==> src/rtl/vga_pkg.sv <==
// Shared types, standard modes and helper functions for the VGA raster timing generator.
package vga_pkg;

  localparam int unsigned VGA_CW = 12;

  typedef logic [VGA_CW-1:0] vga_field_t;
  // Four CW-bit fields can sum to almost 2^(CW+2); two guard bits keep oversize
  // configs from wrapping back into the legal range.
  typedef logic [VGA_CW+1:0] vga_sum_t;

  typedef struct packed {
    vga_field_t hactive;
    vga_field_t hfp;
    vga_field_t hsyn;
    vga_field_t hbp;
    vga_field_t vactive;
    vga_field_t vfp;
    vga_field_t vsyn;
    vga_field_t vbp;
  } vga_timing_t;

  typedef struct packed {
    logic hsync;
    logic vsync;
    logic sync_b;
    logic blank_b;
    logic line_start;
    logic frame_start;
  } vga_sync_t;

  typedef enum logic {
    CFG_IDLE,
    CFG_PENDING
  } vga_cfg_state_e;

  function automatic vga_timing_t vga_mode(input int unsigned ha, hf, hs, hb,
                                           input int unsigned va, vf, vs, vb);
    vga_timing_t t;
    t.hactive = vga_field_t'(ha);
    t.hfp     = vga_field_t'(hf);
    t.hsyn    = vga_field_t'(hs);
    t.hbp     = vga_field_t'(hb);
    t.vactive = vga_field_t'(va);
    t.vfp     = vga_field_t'(vf);
    t.vsyn    = vga_field_t'(vs);
    t.vbp     = vga_field_t'(vb);
    return t;
  endfunction

  function automatic vga_sum_t vga_total(input vga_field_t a, b, c, d);
    return vga_sum_t'(a) + vga_sum_t'(b) + vga_sum_t'(c) + vga_sum_t'(d);
  endfunction

  function automatic logic vga_timing_ok(input vga_timing_t t);
    vga_sum_t htot;
    vga_sum_t vtot;
    logic     nonzero;
    htot    = vga_total(t.hactive, t.hfp, t.hsyn, t.hbp);
    vtot    = vga_total(t.vactive, t.vfp, t.vsyn, t.vbp);
    nonzero = (t.hactive != '0) && (t.hfp != '0) && (t.hsyn != '0) && (t.hbp != '0) &&
              (t.vactive != '0) && (t.vfp != '0) && (t.vsyn != '0) && (t.vbp != '0);
    return nonzero && (htot[VGA_CW+1:VGA_CW] == '0) && (vtot[VGA_CW+1:VGA_CW] == '0);
  endfunction

  localparam vga_timing_t VGA_640X480 = vga_mode(640, 16, 96, 48, 480, 10, 2, 33);
  localparam vga_timing_t VGA_800X600 = vga_mode(800, 40, 128, 88, 600, 1, 4, 23);

endpackage

==> src/rtl/vga_timing_gen_if.sv <==
// Configuration handshake between the mode-setting master and the timing generator.
interface vga_timing_gen_if;
  import vga_pkg::*;

  logic        cfg_valid;
  vga_timing_t cfg_timing;
  logic        cfg_ready;
  logic        cfg_err;

  modport master (output cfg_valid, output cfg_timing, input cfg_ready, input cfg_err);
  modport slave  (input cfg_valid, input cfg_timing, output cfg_ready, output cfg_err);
endinterface

==> src/rtl/vga_sync_delay.sv <==
// DEPTH-stage register chain aligning sync/strobe outputs with downstream pixel latency.
module vga_sync_delay #(
  parameter int unsigned    DEPTH   = 0,
  parameter int unsigned    W       = 1,
  parameter logic [W-1:0]   RST_VAL = '0
) (
  input  logic         vgaclk,
  input  logic         reset,
  input  logic [W-1:0] d,
  output logic [W-1:0] q
);

  if (DEPTH == 0) begin : g_wire
    logic unused_clk_rst;
    assign unused_clk_rst = vgaclk ^ reset;
    assign q = d;
  end else begin : g_chain
    logic [W-1:0] stage [DEPTH];

    always_ff @(posedge vgaclk or negedge reset) begin
      if (!reset) begin
        for (int unsigned i = 0; i < DEPTH; i++) stage[i] <= RST_VAL;
      end else begin
        stage[0] <= d;
        for (int unsigned i = 1; i < DEPTH; i++) stage[i] <= stage[i-1];
      end
    end

    assign q = stage[DEPTH-1];
  end

endmodule

==> src/rtl/vga_timing_gen.sv <==
// Runtime-reprogrammable VGA raster timing generator: h/v counters, region decode,
// optional output delay, and a shadowed config that goes live only at the frame wrap.
module vga_timing_gen
  import vga_pkg::*;
#(
  parameter int unsigned CW         = VGA_CW,
  parameter int unsigned PIPE_DLY   = 0,
  parameter logic        HS_POL     = 1'b0,
  parameter logic        VS_POL     = 1'b0,
  parameter vga_timing_t DEF_TIMING = VGA_640X480
) (
  input  logic            vgaclk,
  input  logic            reset,
  vga_timing_gen_if.slave cfg,
  output logic            hsync,
  output logic            vsync,
  output logic            sync_b,
  output logic            blank_b,
  output logic            de,
  output logic            line_start,
  output logic            frame_start,
  output logic [CW-1:0]   hcnt,
  output logic [CW-1:0]   vcnt
);

  if (CW != VGA_CW) begin : g_cw_check
    $error("vga_timing_gen: CW must equal vga_pkg::VGA_CW");
  end
  if (PIPE_DLY > 15) begin : g_dly_check
    $error("vga_timing_gen: PIPE_DLY must be 0..15");
  end

  localparam vga_sync_t SYNC_RST = '{hsync: ~HS_POL, vsync: ~VS_POL, sync_b: 1'b1, default: 1'b0};

  vga_timing_t    live_q, shadow_q;
  vga_cfg_state_e state_q, state_d;
  logic           shadow_ld, live_ld, err_d, err_q;

  logic [CW-1:0]  hcnt_q, vcnt_q, hlast, vlast;
  logic           hwrap, fwrap;

  assign hlast = CW'(vga_total(live_q.hactive, live_q.hfp, live_q.hsyn, live_q.hbp) - vga_sum_t'(1));
  assign vlast = CW'(vga_total(live_q.vactive, live_q.vfp, live_q.vsyn, live_q.vbp) - vga_sum_t'(1));
  assign hwrap = (hcnt_q == hlast);
  assign fwrap = hwrap && (vcnt_q == vlast);

  always_ff @(posedge vgaclk or negedge reset) begin
    if (!reset) begin
      hcnt_q <= '0;
      vcnt_q <= '0;
    end else if (hwrap) begin
      hcnt_q <= '0;
      vcnt_q <= fwrap ? '0 : vcnt_q + CW'(1);
    end else begin
      hcnt_q <= hcnt_q + CW'(1);
    end
  end

  always_ff @(posedge vgaclk or negedge reset) begin
    if (!reset) begin
      state_q  <= CFG_IDLE;
      live_q   <= DEF_TIMING;
      shadow_q <= DEF_TIMING;
      err_q    <= 1'b0;
    end else begin
      state_q <= state_d;
      err_q   <= err_d;
      if (shadow_ld) shadow_q <= cfg.cfg_timing;
      if (live_ld)   live_q   <= shadow_q;
    end
  end

  // A config accepted on the wrap cycle is still IDLE there, so it waits a full frame.
  always_comb begin
    state_d       = state_q;
    shadow_ld     = 1'b0;
    live_ld       = 1'b0;
    err_d         = 1'b0;
    cfg.cfg_ready = 1'b0;
    case (state_q)
      CFG_IDLE: begin
        cfg.cfg_ready = 1'b1;
        if (cfg.cfg_valid) begin
          if (vga_timing_ok(cfg.cfg_timing)) begin
            shadow_ld = 1'b1;
            state_d   = CFG_PENDING;
          end else begin
            err_d = 1'b1;
          end
        end
      end
      CFG_PENDING: begin
        if (fwrap) begin
          live_ld = 1'b1;
          state_d = CFG_IDLE;
        end
      end
      default: state_d = CFG_IDLE;
    endcase
  end

  assign cfg.cfg_err = err_q;

  logic [CW:0] hs_beg, hs_end, vs_beg, vs_end;
  logic        h_act, v_act, h_syn, v_syn;

  assign hs_beg = {1'b0, live_q.hactive} + {1'b0, live_q.hfp};
  assign hs_end = hs_beg + {1'b0, live_q.hsyn};
  assign vs_beg = {1'b0, live_q.vactive} + {1'b0, live_q.vfp};
  assign vs_end = vs_beg + {1'b0, live_q.vsyn};

  assign h_act = hcnt_q < live_q.hactive;
  assign v_act = vcnt_q < live_q.vactive;
  assign h_syn = ({1'b0, hcnt_q} >= hs_beg) && ({1'b0, hcnt_q} < hs_end);
  assign v_syn = ({1'b0, vcnt_q} >= vs_beg) && ({1'b0, vcnt_q} < vs_end);

  vga_sync_t dec_d, dec_q, dly_q;

  always_comb begin
    dec_d             = SYNC_RST;
    dec_d.hsync       = h_syn ? HS_POL : ~HS_POL;
    dec_d.vsync       = v_syn ? VS_POL : ~VS_POL;
    dec_d.sync_b      = ~(h_syn | v_syn);
    dec_d.blank_b     = h_act & v_act;
    dec_d.line_start  = (hcnt_q == '0);
    dec_d.frame_start = (hcnt_q == '0) && (vcnt_q == '0);
  end

  always_ff @(posedge vgaclk or negedge reset) begin
    if (!reset) dec_q <= SYNC_RST;
    else        dec_q <= dec_d;
  end

  vga_sync_delay #(
    .DEPTH   (PIPE_DLY),
    .W       ($bits(vga_sync_t)),
    .RST_VAL (SYNC_RST)
  ) u_sync_delay (
    .vgaclk (vgaclk),
    .reset  (reset),
    .d      (dec_q),
    .q      (dly_q)
  );

  assign hsync       = dly_q.hsync;
  assign vsync       = dly_q.vsync;
  assign sync_b      = dly_q.sync_b;
  assign blank_b     = dly_q.blank_b;
  assign de          = dly_q.blank_b;
  assign line_start  = dly_q.line_start;
  assign frame_start = dly_q.frame_start;
  assign hcnt        = hcnt_q;
  assign vcnt        = vcnt_q;

endmodule

==> src/flat_wrapper.sv <==
// flat-port wrapper written by rule: the top's interface ports become plain ports
module vga_timing_gen_flat import vga_pkg::*;
#(
  parameter int unsigned CW         = VGA_CW,
  parameter int unsigned PIPE_DLY   = 0,
  parameter logic        HS_POL     = 1'b0,
  parameter logic        VS_POL     = 1'b0,
  parameter vga_timing_t DEF_TIMING = VGA_640X480
)
  (vgaclk, reset, hsync, vsync, sync_b, blank_b, de, line_start, frame_start, hcnt, vcnt, cfg_cfg_valid, cfg_cfg_timing, cfg_cfg_ready, cfg_cfg_err);
  vga_timing_gen_if cfg_i ();
  input  logic vgaclk;
  input  logic reset;
  output logic hsync;
  output logic vsync;
  output logic sync_b;
  output logic blank_b;
  output logic de;
  output logic line_start;
  output logic frame_start;
  output logic [CW-1:0] hcnt;
  output logic [CW-1:0] vcnt;
  input wire logic [$bits(cfg_i.cfg_valid)-1:0] cfg_cfg_valid;
  input wire logic [$bits(cfg_i.cfg_timing)-1:0] cfg_cfg_timing;
  output wire logic [$bits(cfg_i.cfg_ready)-1:0] cfg_cfg_ready;
  output wire logic [$bits(cfg_i.cfg_err)-1:0] cfg_cfg_err;
  assign cfg_i.cfg_valid = cfg_cfg_valid;
  assign cfg_i.cfg_timing = cfg_cfg_timing;
  assign cfg_cfg_ready = cfg_i.cfg_ready;
  assign cfg_cfg_err = cfg_i.cfg_err;
  vga_timing_gen #(.CW(CW), .PIPE_DLY(PIPE_DLY), .HS_POL(HS_POL), .VS_POL(VS_POL), .DEF_TIMING(DEF_TIMING)) u_core (.vgaclk(vgaclk), .reset(reset), .cfg(cfg_i), .hsync(hsync), .vsync(vsync), .sync_b(sync_b), .blank_b(blank_b), .de(de), .line_start(line_start), .frame_start(frame_start), .hcnt(hcnt), .vcnt(vcnt));
endmodule
==> config.mk <==
export PLATFORM = ihp-sg13g2
export DESIGN_NAME = vga_timing_gen_flat
export DESIGN_NICKNAME = d
export VERILOG_FILES = /design/src/rtl/vga_pkg.sv /design/src/rtl/vga_timing_gen_if.sv /design/src/rtl/vga_sync_delay.sv /design/src/rtl/vga_timing_gen.sv /design/src/flat_wrapper.sv
export SDC_FILE = /design/constraint.sdc
export NUM_CORES = 1
export LEC_CHECK = 0
export ABC_AREA = 1
export BUFFER_PORTS_ARGS = -buffer_cell sg13g2_buf_2
export CAP_MARGIN = 10
export CORE_MARGIN = 20
export CORE_UTILIZATION = 25
export CTS_CLUSTER_SIZE = 7
export DETAILED_ROUTE_END_ITERATION = 6
export SLEW_MARGIN = 40
export SYNTH_ARGS = -nofsm -noshare
export SYNTH_HDL_FRONTEND = slang
export SYNTH_SLANG_ARGS = --single-unit
==> constraint.sdc <==
create_clock -name vgaclk -period 3.4 [get_ports vgaclk]
set_input_delay 0.17 -clock vgaclk [delete_from_list [all_inputs] [get_ports vgaclk]]
set_output_delay 0.17 -clock vgaclk [all_outputs]
set_load 0.005 [all_outputs]
Word level (Yosys, flattened, before mapping)
Cells that the tools add are included.
Widths: inputs -> output; s select.
{ "op_classes": {"addsub": 20, "order_cmp": 6, "n_eq_ne": 2, "n_mux": 15, "bitwise_logic": 4, "n_reduce_logical": 25} }
{ "op_table": {"columns": ["op", "count"], "rows": [
  ["$reduce_bool 12->1", 8],
  ["$add 12x12->12", 6],
  ["$add 14x12->14", 4],
  ["$add 12x12->13", 4],
  ["$add 13x12->13", 2],
  ["$ge 12x13->1", 2],
  ["$lt 12x13->1", 2],
  ["$add 12x1->12 const B", 2],
  ["$eq 12x12->1", 2],
  ["$logic_not 12->1", 2],
  ["$lt 12x12->1", 2],
  ["$mux 12", 2],
  ["$sub 12x1->12 const B", 2],
  ["$logic_and 1x1->1", 13],
  ["$mux 1", 12],
  ["$logic_not 2->1", 2],
  ["$not 1->1", 2],
  ["$pmux 1 s2", 1],
  ["$and 1x1->1", 1],
  ["$or 1x1->1", 1]
]} }
{ "totals": {"regBits": 224, "in_bits": 99, "output_inout_bits": 33, "wordCells": 98} }

Logic depth before layout (Yosys ltp)
Gate-level depths: netlist of the first run.
{ "logic_depth": {"depth_word": 13, "ltp_mapped": 39, "mapped_depth_nobuf": 35} }

By module
From an unflattened synthesis of the first run, not the netlist that was laid out.
{ "hier_totals": {"cells_unflattened": 2474, "area_unflattened_um2": 31373.7} }
{ "modules_own_cells": {"columns": ["mod", "n_inst", "cells_each", "area_each_um2"], "rows": [
  ["vga_timing_gen", 1, 2468, 31330.2],
  ["vga_sync_delay", 1, 6, 43.5]
]} }

Worst setup path after synthesis of the first run
OpenSTA, ideal clock, no wires.
{ "synth_timing": {"path_type": "flip-flop to flip-flop", "from": "register u_core.live_q[14] in the netlist's numbering", "to": "register u_core.live_q[0] in the netlist's numbering", "setup_time_ns": 0.118, "arrival_time_ns": 2.487, "slack_ns": 0.795, "stages_incl_launch_ff": 31, "period_less_slack_ns": 2.605, "cell_sequence": "dfrbpq_1 buf_8 xnor2_1 xnor2_1 xnor2_1 xor2_1 nand2_2 nand2_2 xnor2_1 nand2_1 nand2_2 nand2_2 nand2_2 nand2_1 nand2_2 nand2_2 nand2_2 nand2_1 nand3_1 nand3b_1 nand2_1 nand2_1 xnor2_1 nor2_2 nand2_2 nor3_2 buf_8 buf_16 buf_8 nand3_1 nand2_2"} }
{ "synth_via": {"elab_chain_cells": 7} }
{ "synth_lines": {"columns": ["item", "line", "rtl"], "rows": [
  ["start: declaration", "vga_timing_gen.sv:35", "vga_timing_t live_q, shadow_q;"],
  ["start signal: assignment", "vga_timing_gen.sv:69", "if (live_ld) live_q <= shadow_q;"],
  ["$add 12x12->12 (2 in series)", "vga_pkg.sv:51", "return vga_sum_t'(a) + vga_sum_t'(b) + vga_sum_t'(c) + vga_sum_t'(d);"],
  ["$sub 12x1->12", "vga_timing_gen.sv:43", "assign vlast = CW'(vga_total(live_q.vactive, live_q.vfp, live_q.vsyn, live_q.vbp) - vga_sum_t'(1));"],
  ["$eq 12x12->1", "vga_timing_gen.sv:45", "assign fwrap = hwrap && (vcnt_q == vlast);"],
  ["$logic_and 1x1->1", "vga_timing_gen.sv:45", null],
  ["$mux 1", "vga_timing_gen.sv:93", "if (fwrap) begin"],
  ["$mux 1", "vga_timing_gen.sv:80", "case (state_q)"]
]} }
Every way passes these cells.
A chain may end at the register's enable or synchronous reset.

Worst setup path after layout of the first run
{ "layout_timing": {"from": "register u_core.live_q[14] in the netlist's numbering", "to": "register u_core.live_q[93] in the netlist's numbering"} }
The elaborated chain is that of the path after synthesis.

==> flow_metrics.py, run 1 <==
metrics = {
    "status": {
        "outcome": "finished clean",
    },
    "cts": {
        "ctsLongestPathBuffers": 3,
        "numCtsBuffers": 41,
        "cts_tree": "done",
        "insertion_delay_ns": 0.26,
        "holdBufCountCts": 0,
        "clkTransAtPathRegs_ns": 0.02,
        "htree_levels": 3,
        "clock_sinks": 224,
        "cts_root_buf": "buf_16",
    },
    "global_routing": {
        "grt-busiest-layer": "Metal2",
        "grt_max_degree": 9,
        "first_global_vias": 15900,
        "grt_pass1_wl_mm": 107,
        "globalRouteOverflowTotal": 0,
        "grtUsagemetal3_pct": 8.21,
        "use_metal2_pct": 13.9,
        "grt_use_metal4_pct": 0.216,
        "antenna_found_initial": 0,
        "grt_use_total_pct": 5.45,
    },
    "timing": {
        "fin_crit_ns": 3.10,
        "fmax_mhz": 323,
        "rsz0062_at_grt": "no",
        "slew_violations": 0,
        "slew_headroom_pct": 84.6,
        "fin_crit_sh_pct": 91.0,
        "setup_viol": 0,
        "setup_tns_ns": 0,
        "drv_fanout": 0,
        "clock_skew_ns": 0.0109,
        "tightest_slew_ns": 0.387,
        "finalHoldViolCount": 0,
    },
    "floorplanning": {
        "ios": 132,
        "dieArea_sq_um": 165000,
        "start_util_pct": 25.2,
        "die_w_um": 406,
        "core_area_sq_um": 133000,
        "fp.dieH_um": 406,
        "tap_cells": 0,
        "rows": 96,
    },
    "final_layout": {
        "drive_above_1_share_pct": 12.9,
        "fin_util_pct": 26.3,
        "nNetsFinal": 2846,
        "syn_to_final_growth_pct": 4.33,
        "fin_area_sq_um": 35000,
    },
    "synthesis": {
        "yosys_warnings": 1,
        "synth_top_area_cell": "dfrbpq_1",
        "yosysTopAreaCellShare_pct": 32.7,
        "syn_avg_cell_area_sq_um": 12.9,
        "synth_seq_cells": 224,
        "synth_area_sq_um": 33500,
        "syn_nets": 2691,
        "ys_types": 35,
        "netlist_instances": 2592,
        "ys_seq_area_share_pct": 32.7,
        "synthTopCellsByArea": "dfrbpq_1 (33%), nand2_1 (10%), xnor2_1 (8.5%)",
    },
    "worst_setup_path": {
        "cp-start-kind": "register",
        "cp.arrival_ns": 3.23,
        "critPathMaxFanout": 8,
        "crit_top_cell": "nand2_2",
        "cp_data_required_time_ns": 3.53,
        "crit_path_end_kind": "register",
        "max_stage_delay_ns": 0.23,
        "critPathKind": "reg2reg",
        "crit_slowest_cell": "dfrbpq_1",
    },
    "pwr": {
        "power.leakage_nw": 6240,
        "p_per_area_nw_per_um2": 190,
        "irDropWorstVdd_mv": 17.1,
    },
    "route": {
        "drc_errors": 0,
        "wl_mm": 70.1,
        "drtIter0Drc": 637,
        "firstDrtPassIters": 5,
        "wire_per_inst_um": 25.5,
        "dr_total_vias": 16000,
        "viasPerCell": 5.84,
        "postRouteAntennaNets": 0,
    },
    "place": {
        "gp_congestion": 0.479,
        "hpwl_mm": 59.5,
        "io_buffers": 131,
        "placed_area_sq_um": 33000,
    },
    "worst_hold_path": {
        "hp-class": "in2reg",
    },
    "run": {
        "drv_cap": 0,
    },
}
flip-flops by register name, summed over array words and instances (netlist names):
register            count
u_core.state_q          1
u_core.dec_q            6
u_core.cfg.cfg_err      1
u_core.shadow_q        96
u_core.live_q          96
u_core.hcnt            12
u_core.vcnt            12
final cells by class:
class | count | area, sq um
flip-flops and latches | 224 | 11000
inverters | 217 | 1200
clock buffers | 41 | 1860
repair buffers | 318 | 2680
diodes | 1 | 5.44
multi-input cells | 1945 | 18200
fillers | 9227 | 97800
critical path: cells and delay by family (launching register included):
kind	cells	cell delay, ns
xor+xnor	6	0.86
simple gates	20	1.53
buf+inv	3	0.34
flops	1	0.23
Yosys cell counts (all sizes together):
master and number:
nand2 598, nor2 272, dfrbpq 224, inv 217
buf 206, nand3 203, xnor2 196, a21oi 193
nor3 124, nand2b 76, o21ai 72, xor2 50
nor2b 46, nor4 25, a22oi 21, a21o 14
and2 14, nand4 11, nand3b 10, or2 10
and3 7, and4 2, a221oi 1
final timing paths:
path	startpoint	end	slack (ns)	depth (start not counted)
min in group asynchronous	reset	u_core.live_q[1]$_DFFE_PN0P_	0.39	2
max	u_core.live_q[14]$_DFFE_PN0P_	u_core.live_q[93]$_DFFE_PN1P_	0.30	29
max in group asynchronous	reset	u_core.shadow_q[7]$_DFFE_PN0P_	2.21	5
min reg2reg	u_core.shadow_q[60]$_DFFE_PN0P_	u_core.shadow_q[60]$_DFFE_PN0P_	0.28	2
max reg2reg	u_core.live_q[14]$_DFFE_PN0P_	u_core.live_q[93]$_DFFE_PN1P_	0.30	29
min	cfg_cfg_valid	u_core.cfg.cfg_err$_DFF_PN0_	0.11	3
cells by family (layout without fill, tap and decap cells):
kind of cell / count (synthesis) / count (layout) / synth area share [%]
buffers and inverters: 423 / 576 / 12.9
xor gates and xnor gates: 246 / 246 / 10.7
AOI/OAI and AO/OA: 301 / 301 / 8.48
and+or+nand+nor: 1398 / 1398 / 35.2
other: 0 / 1 / 0
DFF: 224 / 224 / 32.7
where the power goes:
part           internal (mW)  total (mW)  switching, mW
sequential              3.56        3.56              0
combinational          0.175       0.517          0.341
clock                   1.75        2.58          0.821
metrics by stage:
stage	setup slack [ns]	power (mW)	std cells	hold WS (ns)
after global placement	0.276	4.09	2694	0.272
after global routing	0.00347	6.85	2745	0.0836
after detailed placement	0.179	4.10	2696	0.274
final	0.305	6.66	2746	0.111
after floorplan	0.795	3.93	2592	0.262
after CTS	0.235	6.69	2737	0.0836
what timing repair did:
action,CTS,global route
setup endpoints to repair,0,99
resized for setup,0,5
setup buffers,0,8
layer usage:
| metal | wire, um | part of all wire [%] |
|---|---|---|
| Metal2 | 38300 | 55 |
| Metal3 | 28700 | 41 |
| Metal4 | 3070 | 4.4 |
| Metal5 | 0 | 0 |
cell usage in the layout, fill, tap and decap left out, drive strengths merged:
cell,synthesis,final
or2,10,10
a21oi,193,193
and3,7,7
xor2,50,50
and4,2,2
antennanp,0,1
inv,217,217
xnor2,196,196
o21ai,72,72
nand2,598,598
a21o,14,14
nand3b,10,10
nor2b,46,46
and2,14,14
nand3,203,203
dfrbpq,224,224
a22oi,21,21
nor4,25,25
a221oi,1,1
nor3,124,124
buf,206,359
nand2b,76,76
nand4,11,11
nor2,272,272
No activity file was read; power rests on OpenSTA's default activity.
==> run 2, diff against run 1 <==
- PLACE_DENSITY_LB_ADDON: unset -> 0.3
==> run 2 against run 1 <==
Against the previous run: setup slack better by 0.13 ns; largest cell class unchanged; global-route usage rose by 0.27 points; hold slack better by 0.0059 ns; sequential cell count did not move; critical path type unchanged; core utilization about the same.
==> flow_metrics.py, run 2 (same netlist as run 1, synthesis figures left out) <==
metrics = {
    "route": {
        "firstDrtPassIters": 4,
        "wire_per_inst_um": 26.8,
        "wl_mm": 73.6,
        "drtIter0Drc": 655,
        "dr_total_vias": 15900,
        "viasPerCell": 5.79,
        "drc_errors": 0,
        "postRouteAntennaNets": 0,
    },
    "worst_setup_path": {
        "cp.arrival_ns": 3.09,
        "cp_data_required_time_ns": 3.53,
        "crit_path_end_kind": "register",
        "critPathMaxFanout": 8,
        "cp-start-kind": "register",
        "critPathKind": "reg2reg",
    },
    "cts": {
        "clkTransAtPathRegs_ns": 0.02,
        "holdBufCountCts": 0,
        "htree_levels": 3,
        "insertion_delay_ns": 0.26,
        "cts_root_buf": "buf_16",
        "cts_tree": "done",
        "clock_sinks": 224,
        "numCtsBuffers": 41,
        "ctsLongestPathBuffers": 3,
    },
    "place": {
        "io_buffers": 131,
        "placed_area_sq_um": 33100,
        "dpl_worst_slack_ns": 0.192,
        "gp_congestion": 0.488,
        "hpwl_mm": 62.5,
    },
    "final_layout": {
        "top_regs": "u_core.live_q (96), u_core.shadow_q (96)",
        "fin_area_sq_um": 35000,
        "syn_to_final_growth_pct": 4.37,
        "drive_above_1_share_pct": 13.1,
        "layout_commonest_cell": "nand2_1",
        "nNetsFinal": 2842,
        "most-common-layout-cells": "nand2_1 (465), nor2_1 (268), dfrbpq_1 (223)",
    },
    "global_routing": {
        "grt_use_total_pct": 5.72,
        "antenna_found_initial": 0,
        "globalRouteOverflowTotal": 0,
        "grt_max_degree": 9,
        "first_global_vias": 16200,
        "grt_pass1_wl_mm": 110,
    },
    "timing": {
        "fin_crit_sh_pct": 87.1,
        "clock_skew_ns": 0.00635,
        "fin_crit_ns": 2.96,
        "setup_viol": 0,
        "slew_headroom_pct": 82.7,
        "setup_ws_ns": 0.437,
        "setup_tns_ns": 0,
        "tightest_slew_ns": 0.433,
        "drv_fanout": 0,
        "rsz0062_at_grt": "no",
        "finalHoldViolCount": 0,
        "slew_violations": 0,
        "fmax_mhz": 338,
    },
    "floorplanning": {
        "dieArea_sq_um": 165000,
        "start_util_pct": 25.2,
        "ios": 132,
        "rows": 96,
        "die_w_um": 406,
        "tap_cells": 0,
        "fp.dieH_um": 406,
        "core_area_sq_um": 133000,
    },
    "status": {
        "outcome": "finished clean",
    },
    "pwr": {
        "combPwrFrac_pct": 7.6,
        "finalPower_mw": 6.68,
        "clkPwrFrac_pct": 39.1,
        "p_per_area_nw_per_um2": 191,
        "power.leakage_nw": 6220,
        "swShare_pct": 17.8,
        "p_seq_share_pct": 53.3,
        "irDropWorstVdd_mv": 5.67,
        "p_int_mw": 5.49,
        "p_switching_mw": 1.19,
    },
    "worst_hold_path": {
        "hp-class": "in2reg",
    },
    "run": {
        "drv_cap": 0,
    },
}
run 2: cell count changes in the layout (fill, tap and decap cells not counted):
cell and delta:
buf_8 +1, buf_1 -14, nor3_1 +1, buf_2 +4
nor2_2 -1, buf_4 +5, nor2b_2 -1, nor3_2 -1
nor2b_1 +1, nor2_1 +1
run 2: cell type report:
cell class                      instances  area, sq um
Sequential cell                       224        11000
Antenna cell                            1         5.44
Multi-Input combinational cell       1945        18200
Timing Repair Buffer                  314         2710
Inverter                              217         1200
Fill cell                            9340        97700
Clock buffer                           41         1860
run 2: worst max-delay path: stages, from the launching register on:
cell and delay [ns]:
dfrbpq_1 0.21, nor2_1 0.09, nand3_1 0.14, nand3_1 0.10, nand2_2 0.08, nand2_2 0.04
nand2_1 0.05, nand2_1 0.05, nand3_1 0.13, o21ai_1 0.19, xnor2_1 0.14, xnor2_1 0.09
nor3_2 0.10, o21ai_1 0.07, nor3_1 0.14, nand2_1 0.09, nor2_1 0.12, nor2b_1 0.16
nand2_1 0.07, nor2b_1 0.08, nand2_2 0.08, nor2_2 0.08, buf_1 0.17, buf_1 0.21
nand3_1 0.11, o21ai_1 0.05
run 2: path summary, 6_finish.rpt:
| check | start | endpoint | slack [ns] | cells after the start |
|---|---|---|---|---|
| worst max-delay path | u_core.live_q[60]$_DFFE_PN0P_ | u_core.vcnt[9]$_DFFE_PN0P_ | 0.44 | 25 |
| worst min-delay path | cfg_cfg_valid | u_core.cfg.cfg_err$_DFF_PN0_ | 0.12 | 3 |
| worst max register to register | u_core.live_q[60]$_DFFE_PN0P_ | u_core.vcnt[9]$_DFFE_PN0P_ | 0.44 | 25 |
| worst min register to register | u_core.shadow_q[17]$_DFFE_PN0P_ | u_core.shadow_q[17]$_DFFE_PN0P_ | 0.28 | 2 |
| max in group asynchronous | reset | u_core.shadow_q[34]$_DFFE_PN0P_ | 2.27 | 5 |
| min in group asynchronous | reset | u_core.live_q[49]$_DFFE_PN0P_ | 0.17 | 1 |
run 2: metrics by stage:
step           std cells  util [%]  hold slack (ns)
5_1_grt             2741      26.3           0.0722
3_3_place_gp        2699      24.9            0.274
3_5_place_dp        2699      24.9            0.275
2_1_floorplan       2592         -            0.262
4_1_cts             2740      26.3           0.0807
6_report            2742      26.4            0.117
run 2: metal layers:
layer   share of wire, %  wire [um]  global-route usage, %
Metal3                45      33000                   9.39
Metal2                53      38700                   13.8
Metal4               2.5       1820                  0.127
Metal5                 0          0                      0
run 2: repair_timing:
action,CTS,global route
endpoints found under the setup margin,0,93
gates resized for setup,0,4
hold endpoints to repair,0,0
setup buffers,0,1
run 2: power groups by stage:
stage / Sequential (mW) / Combinational, mW / Clock [mW]
CTS: 3.56 / 0.514 / 2.65
global route: 3.56 / 0.573 / 2.75
detailed placement: 3.59 / 0.511 / 0
finish: 3.56 / 0.511 / 2.61
floorplan: 3.59 / 0.337 / 0
global placement: 3.59 / 0.508 / 0
==> run 3, diff against run 2 <==
- CORE_UTILIZATION: 25 -> 45
==> run 3 against run 2 <==
Against the previous run: sequential share of layout area increased by 0.30 points; setup slack lost 0.11 ns; final cell count decreased by 0.29%; register-to-register slack worse by 0.11 ns; first-iteration DRC count is 16% higher; sequential cell count unchanged; combinational power is 2% lower; core utilization up 21 points; routed wire length shrank 12%; via count grew 0.36%; clock-buffer cell count did not move; hold slack got worse by 0.041 ns; largest cell class unchanged.
==> flow_metrics.py, run 3 (same netlist as run 1, synthesis figures left out) <==
metrics = {
    "worst_setup_path": {
        "crit_top_cell": "nand2_2",
        "crit_slowest_cell": "dfrbpq_2",
        "r2r_slack_ns": 0.33,
        "path_buf_inv": 5,
        "path_delay_family": "simple AND/OR/NAND/NOR gates",
        "max_stage_delay_ns": 0.22,
        "cp.arrival_ns": 3.24,
        "cp-start-kind": "register",
        "r2r_end": "u_core.live_q[45]$_DFFE_PN0P_",
        "crit_path_end_kind": "register",
        "critPathMaxFanout": 8,
        "cp-startpoint": "u_core.live_q[14]$_DFFE_PN0P_",
        "path_depth": 28,
        "r2r_start": "u_core.live_q[14]$_DFFE_PN0P_",
        "endpoint": "u_core.live_q[45]$_DFFE_PN0P_",
        "r2r_cells": 28,
        "critPathKind": "reg2reg",
        "cp_data_required_time_ns": 3.57,
    },
    "global_routing": {
        "antenna_found_initial": 0,
        "grt_max_degree": 9,
        "grt_use_total_pct": 8.59,
        "grt_pass1_wl_mm": 102,
        "first_global_vias": 16200,
        "globalRouteOverflowTotal": 0,
    },
    "route": {
        "metal2_length_mm": 31.9,
        "postRouteAntennaNets": 0,
        "drtIter0Drc": 760,
        "drc_errors": 0,
        "wl_mm": 64.9,
        "wl_metal3_mm": 31.7,
        "wire_per_inst_um": 23.7,
        "viasPerCell": 5.83,
        "metal4_length_mm": 1.30,
        "highest_layer": "Metal5",
        "dr_total_vias": 15900,
        "firstDrtPassIters": 7,
    },
    "worst_hold_path": {
        "min_path_cells": 3,
        "hp-class": "in2reg",
    },
    "final_layout": {
        "nNetsFinal": 2834,
        "multi_input_area_sq_um": 18200,
        "top_regs": "u_core.live_q (96), u_core.shadow_q (96)",
        "fin_util_pct": 47.4,
        "instances_no_fill": 2734,
        "layout_commonest_cell": "nand2_1",
        "ff_latch_area_sq_um": 11000,
        "drive_above_1_share_pct": 13.4,
        "final.fill_count": 4502,
        "syn_to_final_growth_pct": 3.44,
        "most-common-layout-cells": "nand2_1 (463), nor2_1 (268), dfrbpq_1 (220)",
    },
    "cts": {
        "numCtsBuffers": 41,
        "insertion_delay_ns": 0.30,
        "holdBufCountCts": 0,
        "clock_sinks": 224,
        "ctsLongestPathBuffers": 3,
        "htree_levels": 3,
        "clkTransAtPathRegs_ns": 0.02,
        "cts_root_buf": "buf_8",
        "cts_tree": "done",
    },
    "pwr": {
        "finalPower_mw": 6.40,
        "p_per_area_nw_per_um2": 185,
        "irDropWorstVdd_mv": 8.02,
        "power.leakage_nw": 2560,
    },
    "place": {
        "hpwl_mm": 54.6,
        "io_buffers": 131,
        "place_inst": 2686,
        "gp_congestion": 0.549,
    },
    "timing": {
        "drv_fanout": 0,
        "worst_hold_slack_ns": 0.0763,
        "finalHoldViolCount": 0,
        "clock_skew_ns": 0.00995,
        "setup_viol": 0,
        "tightest_slew_ns": 0.362,
        "fmax_mhz": 325,
        "slew_violations": 0,
        "fin_crit_ns": 3.07,
        "slew_headroom_pct": 85.6,
        "fin_crit_sh_pct": 90.4,
    },
    "run": {
        "drv_cap": 0,
    },
    "status": {
        "outcome": "finished clean",
    },
    "floorplanning": {
        "start_util_pct": 45.8,
        "fp.dieH_um": 313,
        "core_area_sq_um": 73200,
        "dieArea_sq_um": 97900,
        "ios": 132,
        "tap_cells": 0,
        "rows": 71,
        "die_w_um": 313,
    },
}
-- run 3: power by group --
| part | internal [mW] | switching, mW |
|---|---|---|
| clock network | 1.56 | 0.776 |
| registers | 3.56 | 0 |
| logic | 0.175 | 0.326 |
-- run 3: layout make-up --
type                    instances  area share [%]
inverters                     217            3.47
repair buffers                306            7.43
clock buffers                  41            4.80
diodes                          1          0.0157
multi-input cells            1945            52.6
flip-flops and latches        224            31.7
-- run 3: per-stage QoR --
step                setup WS, ns  setup TNS (ns)  cell area (sq um)
finish                     0.327               0              34700
global route            -0.00300        -0.00409              34700
CTS                        0.128               0              34500
detailed placement         0.156               0              32900
global placement           0.256               0              32900
floorplan                  0.795               0              33500
-- run 3: metal layers --
| layer | track usage, % | up-vias |
|---|---|---|
| Metal3 | 15.3 | 258 |
| Metal1 | - | 8679 |
| Metal4 | 0.0652 | 2 |
| Metal2 | 19.4 | 6987 |
| Metal5 | 0 | - |
-- run 3: what timing repair did --
item / 4_1_cts / 5_1_grt
setup buffers: 0 / 6
setup endpoints to repair: 0 / 95
gates resized for setup: 0 / 25
-- run 3: worst min path at each step --
stage                                          startpoint                              end
final                                       cfg_cfg_valid     u_core.cfg.cfg_err$_DFF_PN0_
after global routing                        cfg_cfg_valid     u_core.cfg.cfg_err$_DFF_PN0_
after CTS                                   cfg_cfg_valid     u_core.cfg.cfg_err$_DFF_PN0_
after detailed placement  u_core.shadow_q[70]$_DFFE_PN0P_  u_core.shadow_q[70]$_DFFE_PN0P_
after global placement    u_core.shadow_q[44]$_DFFE_PN1P_  u_core.shadow_q[44]$_DFFE_PN1P_
after floorplan            u_core.shadow_q[0]$_DFFE_PN1P_   u_core.shadow_q[0]$_DFFE_PN1P_
-- run 3: tightest hold or removal path, stage by stage --
cell and delay [ns]:
buf_2 0.06, nand2_1 0.06, nor2_1 0.04
